===== config.mk =====
export PLATFORM = asap7
export DESIGN_NAME = muller_c_monitor
export DESIGN_NICKNAME = d
export VERILOG_FILES = /design/src/rtl/muller_c_pkg.sv /design/src/rtl/muller_c_sync.sv /design/src/rtl/muller_c_monitor.sv
export SDC_FILE = /design/constraint.sdc
export NUM_CORES = 1
export LEC_CHECK = 0
export BUFFER_PORTS_ARGS = -buffer_cell BUFx3_ASAP7_75t_R
export CAP_MARGIN = 20
export CORE_MARGIN = 2.5
export CORE_UTILIZATION = 60
export CORNER = BC
export DETAILED_ROUTE_END_ITERATION = 6
export PLACE_DENSITY = 0.84
export SLEW_MARGIN = 40
export SYNTH_ARGS = -nofsm -noshare
export SYNTH_HDL_FRONTEND = slang
export SYNTH_SLANG_ARGS = --single-unit

===== constraint.sdc =====
# times in ps, capacitances in fF
create_clock -name clock -period 330 [get_ports clock]
set_input_delay 49.5 -clock clock [delete_from_list [all_inputs] [get_ports clock]]
set_output_delay 49.5 -clock clock [all_outputs]
set_load 0.5 [all_outputs]

===== src/rtl/muller_c_pkg.sv =====
// Shared types for the Muller C-element protocol monitor.
package muller_c_pkg;

  // Observer FSM states. The encodings are visible on state_o.
  typedef enum logic [2:0] {
    INIT     = 3'd0,
    LOW      = 3'd1,
    ARMED_HI = 3'd2,
    HIGH     = 3'd3,
    ARMED_LO = 3'd4,
    ERR      = 3'd5
  } state_e;

  // First-cause error codes.
  localparam logic [1:0] ERR_NONE     = 2'b00;
  localparam logic [1:0] ERR_SPURIOUS = 2'b01;
  localparam logic [1:0] ERR_TIMEOUT  = 2'b10;

  // True for the two states where the C-element is expected to switch.
  function automatic logic is_armed(input state_e s);
    return (s == ARMED_HI) || (s == ARMED_LO);
  endfunction

endpackage


===== src/rtl/muller_c_sync.sv =====
// Single-bit multi-flop synchroniser with synchronous active-low reset to 0.
module muller_c_sync #(
  parameter int SYNC_STAGES = 2
) (
  input  logic i_clock,
  input  logic i_reset_n,
  input  logic i_d,
  output logic o_q
);

  logic [SYNC_STAGES-1:0] r_chain;

  // Shift the asynchronous input through the flop chain.
  always_ff @(posedge i_clock) begin
    if (!i_reset_n) r_chain <= '0;
    else            r_chain <= {r_chain[SYNC_STAGES-2:0], i_d};
  end

  assign o_q = r_chain[SYNC_STAGES-1];

endmodule


===== src/rtl/muller_c_monitor.sv =====
// Clocked observer of a Muller C-element: synchronises a, b, c, tracks the
// 4-phase protocol, counts completed c cycles and latches the first error.
module muller_c_monitor
  import muller_c_pkg::*;
#(
  parameter int SYNC_STAGES = 2,
  parameter int CNT_W       = 8,
  parameter int TIMEOUT     = 16
) (
  input  logic             clock,
  input  logic             reset_n,
  input  logic             a_async,
  input  logic             b_async,
  input  logic             c_async,
  input  logic             clear,
  output logic [CNT_W-1:0] cycle_count,
  output logic             err,
  output logic [1:0]       err_code,
  output logic [2:0]       state_o,
  output logic             busy
);

  // INIT waits until the synchroniser chains carry post-reset samples.
  localparam int IW = $clog2(SYNC_STAGES + 1);
  localparam int TW = (TIMEOUT > 0) ? $clog2(TIMEOUT + 1) : 1;

  logic w_a_s, w_b_s, w_c_s;

  muller_c_sync #(.SYNC_STAGES(SYNC_STAGES)) u_sync_a (
    .i_clock(clock), .i_reset_n(reset_n), .i_d(a_async), .o_q(w_a_s));
  muller_c_sync #(.SYNC_STAGES(SYNC_STAGES)) u_sync_b (
    .i_clock(clock), .i_reset_n(reset_n), .i_d(b_async), .o_q(w_b_s));
  muller_c_sync #(.SYNC_STAGES(SYNC_STAGES)) u_sync_c (
    .i_clock(clock), .i_reset_n(reset_n), .i_d(c_async), .o_q(w_c_s));

  state_e           r_state;
  logic [IW-1:0]    r_init_cnt;
  logic [TW-1:0]    r_tcnt;
  logic [CNT_W-1:0] r_count;
  logic             r_err;
  logic [1:0]       r_code;
  logic             r_busy;

  state_e     w_nxt;
  logic       w_inc;
  logic       w_viol;
  logic [1:0] w_vcode;
  logic       w_ab, w_any, w_tmo;

  assign w_ab  = w_a_s & w_b_s;
  assign w_any = w_a_s | w_b_s;
  // Fires on the clock that would make the armed-state count reach TIMEOUT.
  assign w_tmo = (TIMEOUT > 0) && ((int'(r_tcnt) + 1) >= TIMEOUT);

  // Protocol rules: next state, cycle completion and violation detection.
  always_comb begin
    w_nxt   = r_state;
    w_inc   = 1'b0;
    w_viol  = 1'b0;
    w_vcode = ERR_NONE;
    case (r_state)
      INIT:
        if (r_init_cnt == IW'(SYNC_STAGES)) w_nxt = w_c_s ? HIGH : LOW;
      LOW:
        if (w_ab && w_c_s)  w_nxt = HIGH;      // c beat a/b through the syncs
        else if (w_ab)      w_nxt = ARMED_HI;
        else if (w_c_s)     begin w_viol = 1'b1; w_vcode = ERR_SPURIOUS; end
      ARMED_HI:
        if (w_c_s)          w_nxt = HIGH;
        else if (!w_ab)     w_nxt = LOW;       // inputs withdrawn, legal
        else if (w_tmo)     begin w_viol = 1'b1; w_vcode = ERR_TIMEOUT; end
      HIGH:
        if (!w_any && !w_c_s) begin w_nxt = LOW; w_inc = 1'b1; end
        else if (!w_any)      w_nxt = ARMED_LO;
        else if (!w_c_s)      begin w_viol = 1'b1; w_vcode = ERR_SPURIOUS; end
      ARMED_LO:
        if (!w_c_s)         begin w_nxt = LOW; w_inc = 1'b1; end
        else if (w_any)     w_nxt = HIGH;
        else if (w_tmo)     begin w_viol = 1'b1; w_vcode = ERR_TIMEOUT; end
      ERR:
        if (clear)          w_nxt = w_c_s ? HIGH : LOW;
      default:              w_nxt = INIT;
    endcase
    // A clear in the same cycle suppresses the error; the state holds.
    if (w_viol && !clear) w_nxt = ERR;
  end

  // State, counters and registered status outputs.
  always_ff @(posedge clock) begin
    if (!reset_n) begin
      r_state    <= INIT;
      r_init_cnt <= '0;
      r_tcnt     <= '0;
      r_count    <= '0;
      r_err      <= 1'b0;
      r_code     <= ERR_NONE;
      r_busy     <= 1'b0;
    end else begin
      r_state <= w_nxt;
      r_busy  <= is_armed(w_nxt);

      if (r_state == INIT) r_init_cnt <= r_init_cnt + IW'(1);

      if (TIMEOUT == 0)                                   r_tcnt <= '0;
      else if (is_armed(w_nxt) && (w_nxt != r_state))     r_tcnt <= '0;
      else if (is_armed(r_state) && (r_tcnt != TW'(TIMEOUT)))
                                                          r_tcnt <= r_tcnt + TW'(1);

      if (clear)      r_count <= '0;
      else if (w_inc) r_count <= r_count + CNT_W'(1);

      // Only the first cause is kept: ERR never re-detects.
      if (clear) begin
        r_err  <= 1'b0;
        r_code <= ERR_NONE;
      end else if (w_viol) begin
        r_err  <= 1'b1;
        r_code <= w_vcode;
      end
    end
  end

  assign cycle_count = r_count;
  assign err         = r_err;
  assign err_code    = r_code;
  assign state_o     = r_state;
  assign busy        = r_busy;

endmodule


==> results of run 1 <==
sequential cells by signal, indices dropped and copies added (netlist names):
name              cells
u_sync_a.r_chain      2
u_sync_b.r_chain      2
err_code              2
r_init_cnt            2
cycle_count           8
u_sync_c.r_chain      2
state_o               3
err                   1
busy                  1
r_tcnt                5
worst max-delay path by stage:
stage                          start             end
final                     state_o[2]       r_tcnt[3]
after global routing      state_o[2]       r_tcnt[3]
after CTS                 state_o[2]       r_tcnt[3]
after detailed placement  state_o[2]       r_tcnt[3]
after global placement    state_o[1]       r_tcnt[3]
after floorplan           state_o[1]  cycle_count[7]
synthesized netlist by cell type (all sizes together), types with 3 or more instances:
cell    number
NAND2        9
AO21         5
AND4         5
OA21         3
AND3        12
DFFHQN      28
AND2        12
OR3          8
AOI21        3
XNOR2        6
OR4          5
OR2          5
BUF          4
INV         24
NOR2        10
OAI21        6
kinds of logic (layout without fill, tap and decap cells):
logic type,Yosys count,after routing
simple gates,72,72
fa+ha+maj,1,1
buf+inv,28,48
compound gates,28,28
flops,28,28
xor+xnor,8,8
metal layers:
| metal | vias to the layer above | global-route usage, % | routed length (um) |
|---|---|---|---|
| M1 | 598 | - | - |
| M2 | 774 | 8.14 | 139 |
| M3 | 99 | 7.77 | 188 |
| M4 | 18 | 1.80 | 47 |
| M5 | 0 | 1.17 | 13 |
| M6 | 0 | 0 | 0 |
| M7 | - | 0 | 0 |
power by group:
group          total, mW  switching [mW]  internal [mW]
combinational     0.0627          0.0294         0.0333
sequential         0.152          0.0137          0.139
clock             0.0575          0.0377         0.0198
cell type report:
class,instances,area (um^2)
Fill cell,184,9.16
Multi-Input combinational cell,109,12.2
Sequential cell,28,8.16
Inverter,24,1.15
Timing Repair Buffer,20,1.75
Tap cell,42,1.22
Clock buffer,4,0.335
stage by stage:
step / util (%) / power (mW)
after floorplan: - / 0.212
after global placement: 72.1 / 0.218
after detailed placement: 72.1 / 0.219
after CTS: 73.1 / 0.273
after global routing: 73.1 / 0.281
final: 73.1 / 0.272
==> flow_metrics.py, run 1 <==
metrics = {
    "power": {
        "power.leakage_nw": 16.2,
        "power_density_mw_per_mm2": 11000,
        "irDropWorstVdd_uv": 3860,
    },
    "yosys": {
        "synth_comb_area_leader": "simple AND/OR/NAND/NOR gates",
        "synth_seq_cells": 28,
        "synth_fp_nets": 171,
        "async_flop_share_pct": 0,
        "yosysTopAreaCell": "DFFHQNx1",
        "post_synth_and_or_nand_nor_area_fraction_pct": 32.5,
        "synth_compound_area_share_pct": 16.4,
        "syn_inst": 165,
        "synth_adder_area_share_pct": 0.596,
        "synthXorXnorAreaFrac_pct": 5.96,
        "synth-seq-area-share_pct": 37.1,
        "synth_area_leaders": "DFFHQNx1 37%, AND2x2 4.4%, INVx1 4.2%",
        "yosysWarningCount": 1,
        "syn_area_per_cell_um2": 0.133,
        "synth_ff_type": "DFFHQNx1",
        "synthDominantCellAreaShare_pct": 37.1,
        "ys_types": 44,
        "syn_area_um2": 22.0,
    },
    "clocking": {
        "cts-buffers-inserted": 3,
        "hold_buffers": 0,
        "cts_setup_buffers": 0,
        "cts_root_buffer": "BUFx2",
        "cts_resized": 0,
        "cts_buffer_depth": 2,
        "htreeDepth": 1,
        "clkLatencyLatePin_ps": 38,
        "clk_pin_slew_ps": 33,
        "cts.sinks": 28,
        "cts_tree": "built",
    },
    "worst_setup_path": {
        "path_cells": "INVx3 -> OR5x1 -> AO221x1 -> OA211x2 -> XNOR2x1 -> AO221x2 -> AND4x2",
        "rr_startpoint": "state_o[2]",
        "cp_slowest_cell": "DFFHQNx1",
        "ff2ff_path_depth": 7,
        "ff2ff_setup_slack_ps": 62,
        "crit_family": "compound AO/OA/AOI/OAI gates",
        "startpoint_type": "flip-flop",
        "max_stage_delay_ps": 79,
        "r2r-end": "r_tcnt[3]",
        "crit_buf_inv": 1,
        "critPathMaxFanout": 14,
        "path_class": "flip-flop to flip-flop",
        "cp-end-kind": "flip-flop",
        "cp.depth": 7,
        "cp_data_required_time_ps": 362,
        "arrival_ps": 300,
    },
    "drt": {
        "dr.pass1.iters": 3,
        "drc": 0,
        "routedWlPerCell_um": 1.71,
        "via_count": 1489,
        "dr.first_iter.drc_count": 42,
        "ant_nets": 0,
        "vias_per_cell": 6.56,
        "routed_wl_um": 388,
    },
    "timing": {
        "setup_tns_ps": 0,
        "relSlewSlack_pct": 70.6,
        "worst_slack_ps": 62.3,
        "max_freq_mhz": 3740,
        "finalSetupViolations": 0,
        "slew_viol_final": 0,
        "fin_skew_ps": 3.51,
        "grt_setup_unrepaired": "no",
        "worst_pin_slew_ps": 94.0,
        "holdWs_ps": 18.9,
        "fin_crit_sh_pct": 81.1,
        "hold_viol": 0,
        "period_needed_ps": 268,
    },
    "run": {
        "drv_cap": 0,
    },
    "layout": {
        "drive_gt1_share_pct": 38.4,
        "design_area_um2": 24.8,
        "stdcell_count": 227,
        "diodes": 0,
        "area_growth_pct": 12.9,
        "layout_commonest_cell": "DFFHQNx1",
        "layout_common_cells": "28 x DFFHQNx1, 21 x INVx1, 20 x BUFx3, 11 x AND2x2, 10 x NOR2x1",
        "nNetsFinal": 192,
    },
    "floorplan": {
        "initial_core_util_pct": 64.7,
        "rows": 21,
        "core_um2": 34.0,
        "die_area_um2": 122,
        "dieWidth_um": 11.1,
        "boundaryPins": 21,
        "die_h_um": 11.1,
    },
    "grt": {
        "grt_usage_pct": 3.89,
        "grt_max_degree": 16,
        "grt_pass1_vias": 1458,
        "overflow": 0,
        "grt_first_pass_wirelength_um": 637,
    },
    "place": {
        "pre_cts_ws_ps": 63.4,
        "portBuffers": 20,
        "gp_congestion": 0.511,
        "place_hpwl_um": 311,
        "dp.cells": 223,
        "dpl_cell_area_um2": 24.5,
    },
    "min_path": {
        "hp-class": "primary input to flip-flop",
        "hp-start": "c_async",
        "min_to": "u_sync_c.r_chain[0]",
        "min_path_cells": 2,
    },
    "outcome": {
        "status": "finished, final reports clean",
    },
}
No activity file was read; power rests on OpenSTA's default activity.
==> run 2, diff against run 1 <==
--- a/config.mk
+++ b/config.mk
@@ -5,13 +5,14 @@
 export SDC_FILE = /design/constraint.sdc
 export NUM_CORES = 1
 export LEC_CHECK = 0
+export ABC_AREA = 1
 export BUFFER_PORTS_ARGS = -buffer_cell BUFx3_ASAP7_75t_R
 export CAP_MARGIN = 20
 export CORE_MARGIN = 2.5
-export CORE_UTILIZATION = 60
+export CORE_UTILIZATION = 53
 export CORNER = BC
 export DETAILED_ROUTE_END_ITERATION = 6
-export PLACE_DENSITY = 0.84
+export PLACE_DENSITY = 0.79
 export SLEW_MARGIN = 40
 export SYNTH_ARGS = -nofsm -noshare
 export SYNTH_HDL_FRONTEND = slang
==> constraint.sdc (replaced) <==
# times in ps, capacitances in fF
create_clock -name clock -period 230 [get_ports clock]
set_input_delay 34.5 -clock clock [delete_from_list [all_inputs] [get_ports clock]]
set_output_delay 34.5 -clock clock [all_outputs]
set_load 0.5 [all_outputs]
==> run 2 against run 1 <==
Against the previous run:
- first-iteration DRC count down 12%
- clock-buffer cell count shrank 1
- maximum frequency is 21% higher
- worst setup slack worse by 54 ps
- clock power increased by 39%
- critical path type unchanged
- critical endpoint is now r_tcnt[0]
==> flow_metrics.py, run 2 <==
metrics = {
    "drt": {
        "dr.first_iter.drc_count": 37,
        "wl_m2_um": 176,
        "routed_wl_um": 413,
        "ant_nets": 0,
        "dr.pass1.iters": 2,
        "vias_per_cell": 5.71,
        "wl_m4_um": 35,
        "routedWlPerCell_um": 1.46,
        "wl_m3_um": 191,
        "via_count": 1611,
        "drc": 0,
    },
    "yosys": {
        "yosys-top-cells-count": "30 x INVx1, 30 x NOR2x1, 28 x DFFHQNx1, 24 x NAND2x1, 10 x OAI21x1",
        "synth_seq_cells": 28,
        "syn_area_um2": 25.1,
        "ys_types": 28,
        "synth_ff_type": "DFFHQNx1",
        "synth-seq-area-share_pct": 32.5,
        "synth_area_leaders": "DFFHQNx1 33%, NOR2x1 10%, NAND2x1 8.4%",
        "syn_area_per_cell_um2": 0.127,
        "syn_inst": 198,
        "async_flop_share_pct": 0,
        "synth_fp_nets": 204,
        "yosysWarningCount": 1,
        "synthDominantCellAreaShare_pct": 32.5,
        "yosysTopAreaCell": "DFFHQNx1",
    },
    "floorplan": {
        "die_h_um": 11.9,
        "boundaryPins": 21,
        "dieWidth_um": 11.9,
        "core_um2": 44.1,
        "die_area_um2": 141,
        "initial_core_util_pct": 56.9,
        "rows": 24,
    },
    "layout": {
        "largest_reg_flops": 8,
        "diodes": 0,
        "layout_common_cells": "32 x BUFx3, 30 x INVx1, 30 x NOR2x1, 28 x DFFHQNx1, 23 x NAND2x1",
        "drive_gt1_share_pct": 30.8,
        "area_growth_pct": 18.0,
        "design_area_um2": 29.6,
        "layout_commonest_cell": "BUFx3",
        "nNetsFinal": 241,
        "stdcell_count": 282,
    },
    "min_path": {
        "hp-class": "primary input to flip-flop",
        "min_path_cells": 2,
        "min_to": "u_sync_c.r_chain[0]",
        "hp-start": "c_async",
    },
    "power": {
        "power.leakage_nw": 20.2,
        "pwr-share-comb_pct": 22.4,
        "clkPwrFrac_pct": 22.5,
        "power.internal_mw": 0.245,
        "power_density_mw_per_mm2": 12000,
        "irDropWorstVdd_uv": 2970,
        "power_switching_mw": 0.111,
        "switching_share_pct": 31.1,
        "p_seq_share_pct": 55.1,
    },
    "clocking": {
        "cts_root_buffer": "BUFx2",
        "cts-buffers-inserted": 3,
        "htreeDepth": 1,
        "cts.sinks": 28,
        "clk_pin_slew_ps": 36,
        "cts_tree": "built",
        "clkLatencyLatePin_ps": 39,
        "cts_buffer_depth": 2,
        "hold_buffers": 0,
    },
    "grt": {
        "overflow": 0,
        "grt_usage_pct": 3.68,
        "grt_first_pass_wirelength_um": 675,
        "m2_usage_pct": 8.91,
        "grt_pass1_vias": 1464,
        "grt-busiest-layer": "M2",
        "grt_max_degree": 17,
        "use_m4_pct": 1.32,
        "m3_usage_pct": 6.79,
    },
    "worst_setup_path": {
        "critPathMaxFanout": 5,
        "cp_data_required_time_ps": 259,
        "r2r-end": "r_tcnt[0]",
        "ff2ff_setup_slack_ps": 8,
        "ff2ff_path_depth": 11,
        "rr_startpoint": "state_o[1]",
        "startpoint_type": "flip-flop",
        "arrival_ps": 251,
        "cp-end-kind": "flip-flop",
        "path_class": "flip-flop to flip-flop",
    },
    "timing": {
        "finalSetupViolations": 0,
        "relSlewSlack_pct": 84.3,
        "max_freq_mhz": 4500,
        "slew_viol_final": 0,
        "fin_skew_ps": 4.37,
        "hold_viol": 0,
        "worst_pin_slew_ps": 50.2,
        "fin_crit_sh_pct": 96.5,
        "setup_tns_ps": 0,
        "period_needed_ps": 222,
    },
    "place": {
        "place_hpwl_um": 344,
        "portBuffers": 20,
        "dpl_cell_area_um2": 28.8,
        "dp.cells": 273,
        "gp_congestion": 0.532,
    },
    "run": {
        "drv_cap": 0,
    },
    "outcome": {
        "status": "finished, final reports clean",
    },
}
run 2: cell types whose count changed after synthesis, moves of 4 or more:
cell | previous run | this run
NOR2x1 | 10 | 30
NAND2x1 | 8 | 24
INVx1 | 21 | 30
OR3x1 | 7 | 0
XOR2x2 | 2 | 8
NOR3x1 | 2 | 7
AND3x2 | 4 | 0
AOI21x1 | 3 | 7
NAND3x1 | 1 | 5
OAI21x1 | 6 | 10
OR2x2 | 4 | 0
XNOR2x2 | 4 | 0
run 2: cell type report:
class                           count  area, um^2
Timing Repair Buffer               36        3.38
Multi-Input combinational cell    132        14.6
Tap cell                           48        1.40
Clock inverter                      1      0.0729
Inverter                           34        1.75
Fill cell                         222        14.5
Clock buffer                        3       0.219
Sequential cell                    28        8.16
run 2: through the flow:
| stage | hold slack (ps) | setup WS, ps | total power, mW | util, % |
|---|---|---|---|---|
| after floorplan | 32.8 | 2.57 | 0.265 | - |
| after global placement | 33.0 | 6.93 | 0.279 | 65.2 |
| after detailed placement | 33.3 | 4.93 | 0.280 | 65.2 |
| after CTS | 1.96 | 1.01 | 0.354 | 65.9 |
| after global routing | 0.870 | -0.276 | 0.365 | 67.1 |
| final | 2.36 | 7.94 | 0.355 | 67.1 |
run 2: logic make-up after synthesis:
family,after synthesis,share of synthesized area [%]
compound gates,32,14.0
flops,28,32.5
xor+xnor,8,5.11
simple gates,92,38.9
buf+inv,38,9.47
run 2: what timing repair did:
action                                  4_1_cts  5_1_grt
endpoints found under the setup margin        0        7
resized for setup                             0        2
setup buffers                                 0        5
run 2: routing by layer:
metal,up-vias,share of wire (%)
M6,0,0
M1,692,-
M3,63,46
M2,841,43
M7,-,0
M5,0,2.4
M4,15,8.5
run 2: worst max-delay path, stage by stage (launching register included):
cell and delay (ps):
DFFHQNx1 51, BUFx6f 18, INVx8 7, NAND3x2 13
NOR2x1 12, OAI21x1 13, AOI21x1 20, NOR2x1 15
NAND2x1 9, NAND2x1 15, AOI21x1 22, NOR3x1 12
run 2: power by group through the flow:
stage / registers (mW) / clock network [mW] / logic (mW)
2_1_floorplan: 0.203 / 0 / 0.0621
3_5_place_dp: 0.203 / 0 / 0.0770
5_1_grt: 0.196 / 0.0858 / 0.0830
3_3_place_gp: 0.203 / 0 / 0.0764
4_1_cts: 0.196 / 0.0807 / 0.0771
6_report: 0.196 / 0.0798 / 0.0796
run 2: worst max-delay path by stage:
stage                              startpoint         to  slack [ps]  cells past startpoint
after floorplan           u_sync_c.r_chain[1]  r_tcnt[1]           3                     10
after global placement             state_o[1]  r_tcnt[1]           7                     11
after detailed placement           state_o[1]  r_tcnt[0]           5                     11
after CTS                          state_o[1]  r_tcnt[0]           1                     10
after global routing               state_o[1]  r_tcnt[2]        -0.3                     11
final                              state_o[1]  r_tcnt[0]           8                     11
==> run 3, diff against run 2 <==
--- a/config.mk
+++ b/config.mk
@@ -13,6 +13,7 @@
 export CORNER = BC
 export DETAILED_ROUTE_END_ITERATION = 6
 export PLACE_DENSITY = 0.79
+export RECOVER_POWER = 100
 export SLEW_MARGIN = 40
 export SYNTH_ARGS = -nofsm -noshare
 export SYNTH_HDL_FRONTEND = slang
==> run 3 against run 2 <==
Against the previous run:
- routed wire length stayed put
- utilization is 0.60 points lower
- global-route usage stayed put
- critical path depth stayed put
- sequential power hardly changed
- hold slack hardly changed
- clock power hardly changed
- maximum frequency is 0.24% higher
- cell count stayed put
- largest cell class unchanged
- largest power group unchanged
==> flow_metrics.py, run 3 (synthesized netlist as in run 2, its figures left out) <==
metrics = {
    "layout": {
        "seqCellArea_um2": 8.16,
        "diodes": 0,
        "multi_input_area_um2": 14.6,
        "stdcell_count": 282,
        "fill_cells": 235,
        "largest_reg_flops": 8,
        "layout_common_cells": "30 x INVx1, 30 x NOR2x1, 28 x DFFHQNx1, 23 x NAND2x1, 21 x BUFx2",
        "area_growth_pct": 16.9,
        "nNetsFinal": 241,
        "drive_gt1_share_pct": 30.8,
    },
    "place": {
        "gp_congestion": 0.532,
        "portBuffers": 20,
        "place_hpwl_um": 344,
        "dp.cells": 273,
        "pre_cts_ws_ps": 4.93,
    },
    "drt": {
        "top_layer": "M5",
        "via_count": 1624,
        "dr.first_iter.drc_count": 39,
        "drc": 0,
        "wl_m2_um": 177,
        "wl_m4_um": 34,
        "wl_m3_um": 190,
        "dr.pass1.iters": 2,
        "routed_wl_um": 413,
        "vias_per_cell": 5.76,
        "ant_nets": 0,
        "routedWlPerCell_um": 1.46,
    },
    "outcome": {
        "status": "finished, final reports clean",
    },
    "timing": {
        "finalSetupViolations": 0,
        "relSlewSlack_pct": 83.3,
        "grt_setup_unrepaired": "no",
        "fin_crit_sh_pct": 96.3,
        "fin_skew_ps": 4.14,
        "worst_pin_slew_ps": 53.6,
        "max_freq_mhz": 4510,
        "holdWs_ps": 2.41,
        "worst_slack_ps": 8.48,
        "hold_viol": 0,
        "setup_tns_ps": 0,
        "period_needed_ps": 222,
        "slew_viol_final": 0,
    },
    "worst_setup_path": {
        "r2r-end": "r_tcnt[0]",
        "startpoint_type": "flip-flop",
        "critPathMaxFanout": 5,
        "cp_slowest_cell": "DFFHQNx1",
        "max_stage_delay_ps": 52,
        "path_cells": "BUFx6f -> INVx8 -> NAND3x2 -> NOR2x1 -> OAI21x1 -> AOI21x1 -> NOR2x1 -> NAND2x1 -> NAND2x1 -> AOI21x1 -> NOR3x1",
        "cp-end-kind": "flip-flop",
        "rr_startpoint": "state_o[1]",
        "ff2ff_setup_slack_ps": 8,
        "arrival_ps": 250,
        "ff2ff_path_depth": 11,
        "crit_start": "state_o[1]",
        "cp_data_required_time_ps": 259,
        "path_class": "flip-flop to flip-flop",
    },
    "clocking": {
        "clk_pin_slew_ps": 36,
        "cts_tree": "built",
        "htreeDepth": 1,
        "cts.sinks": 28,
        "cts_buffer_depth": 2,
        "clkLatencyLatePin_ps": 39,
        "cts-buffers-inserted": 3,
        "hold_buffers": 0,
        "cts_root_buffer": "BUFx2",
    },
    "grt": {
        "grt_pass1_vias": 1464,
        "grt_first_pass_wirelength_um": 675,
        "grt_usage_pct": 3.68,
        "overflow": 0,
        "grt_max_degree": 17,
    },
    "floorplan": {
        "rows": 24,
        "boundaryPins": 21,
        "die_area_um2": 141,
        "initial_core_util_pct": 56.9,
        "dieWidth_um": 11.9,
        "die_h_um": 11.9,
        "core_um2": 44.1,
    },
    "power": {
        "power_switching_mw": 0.110,
        "irDropWorstVdd_uv": 2950,
        "clkPwrFrac_pct": 22.5,
        "pwr-share-comb_pct": 22.1,
        "p_seq_share_pct": 55.4,
        "power_density_mw_per_mm2": 12100,
        "power.leakage_nw": 19.5,
        "power.internal_mw": 0.244,
        "switching_share_pct": 31.2,
    },
    "run": {
        "drv_cap": 0,
    },
    "min_path": {
        "hp-start": "c_async",
        "min_path_cells": 2,
        "hp-class": "primary input to flip-flop",
        "min_to": "u_sync_c.r_chain[0]",
    },
}
run 3: cell types whose count changed in the layout (fill, tap and decap cells not counted):
cell,previous run,this run
BUFx2,3,21
BUFx3,32,14
run 3: layout make-up:
class | instances | area share, %
Tap cell | 48 | 4.77
Clock buffer | 3 | 0.746
Inverter | 34 | 5.96
Clock inverter | 1 | 0.249
Sequential cell | 28 | 27.8
Multi-Input combinational cell | 132 | 49.8
Timing Repair Buffer | 36 | 10.6
run 3: worst max-delay path by stage:
stage | endpoint | cells past startpoint | slack, ps
floorplan | r_tcnt[1] | 10 | 3
global placement | r_tcnt[1] | 11 | 7
detailed placement | r_tcnt[0] | 11 | 5
CTS | r_tcnt[0] | 10 | 1
global route | r_tcnt[2] | 11 | 0.8
finish | r_tcnt[0] | 11 | 8
run 3: critical path: cells and delay by family, from the launching register on:
family | cells | cell delay [ps]
AO/OA/AOI/OAI | 3 | 55
flip-flops | 1 | 52
buffers and inverters | 2 | 25
AND/OR/NAND/NOR | 6 | 76
run 3: metrics by stage:
stage	area, um^2	total power, mW	util [%]
6_report	29.3	0.354	66.5
5_1_grt	29.3	0.364	66.5
2_1_floorplan	25.1	0.265	-
3_3_place_gp	28.8	0.279	65.2
3_5_place_dp	28.8	0.280	65.2
4_1_cts	29.0	0.354	65.9
run 3: repair_timing:
item,4_1_cts,5_1_grt
setup endpoints to repair,0,7
setup buffers,0,5
gates resized for setup,0,2
run 3: routing by layer:
layer	track usage, %	up-vias
M7	0	-
M6	0	0
M5	0.793	0
M4	1.32	17
M3	6.79	67
M2	8.91	848
M1	-	692
run 3: power groups by stage:
stage	combinational [mW]	sequential (mW)	clock [mW]
final	0.0783	0.196	0.0796
after global routing	0.0817	0.196	0.0858
after CTS	0.0771	0.196	0.0807
after detailed placement	0.0770	0.203	0
after global placement	0.0764	0.203	0
after floorplan	0.0621	0.203	0
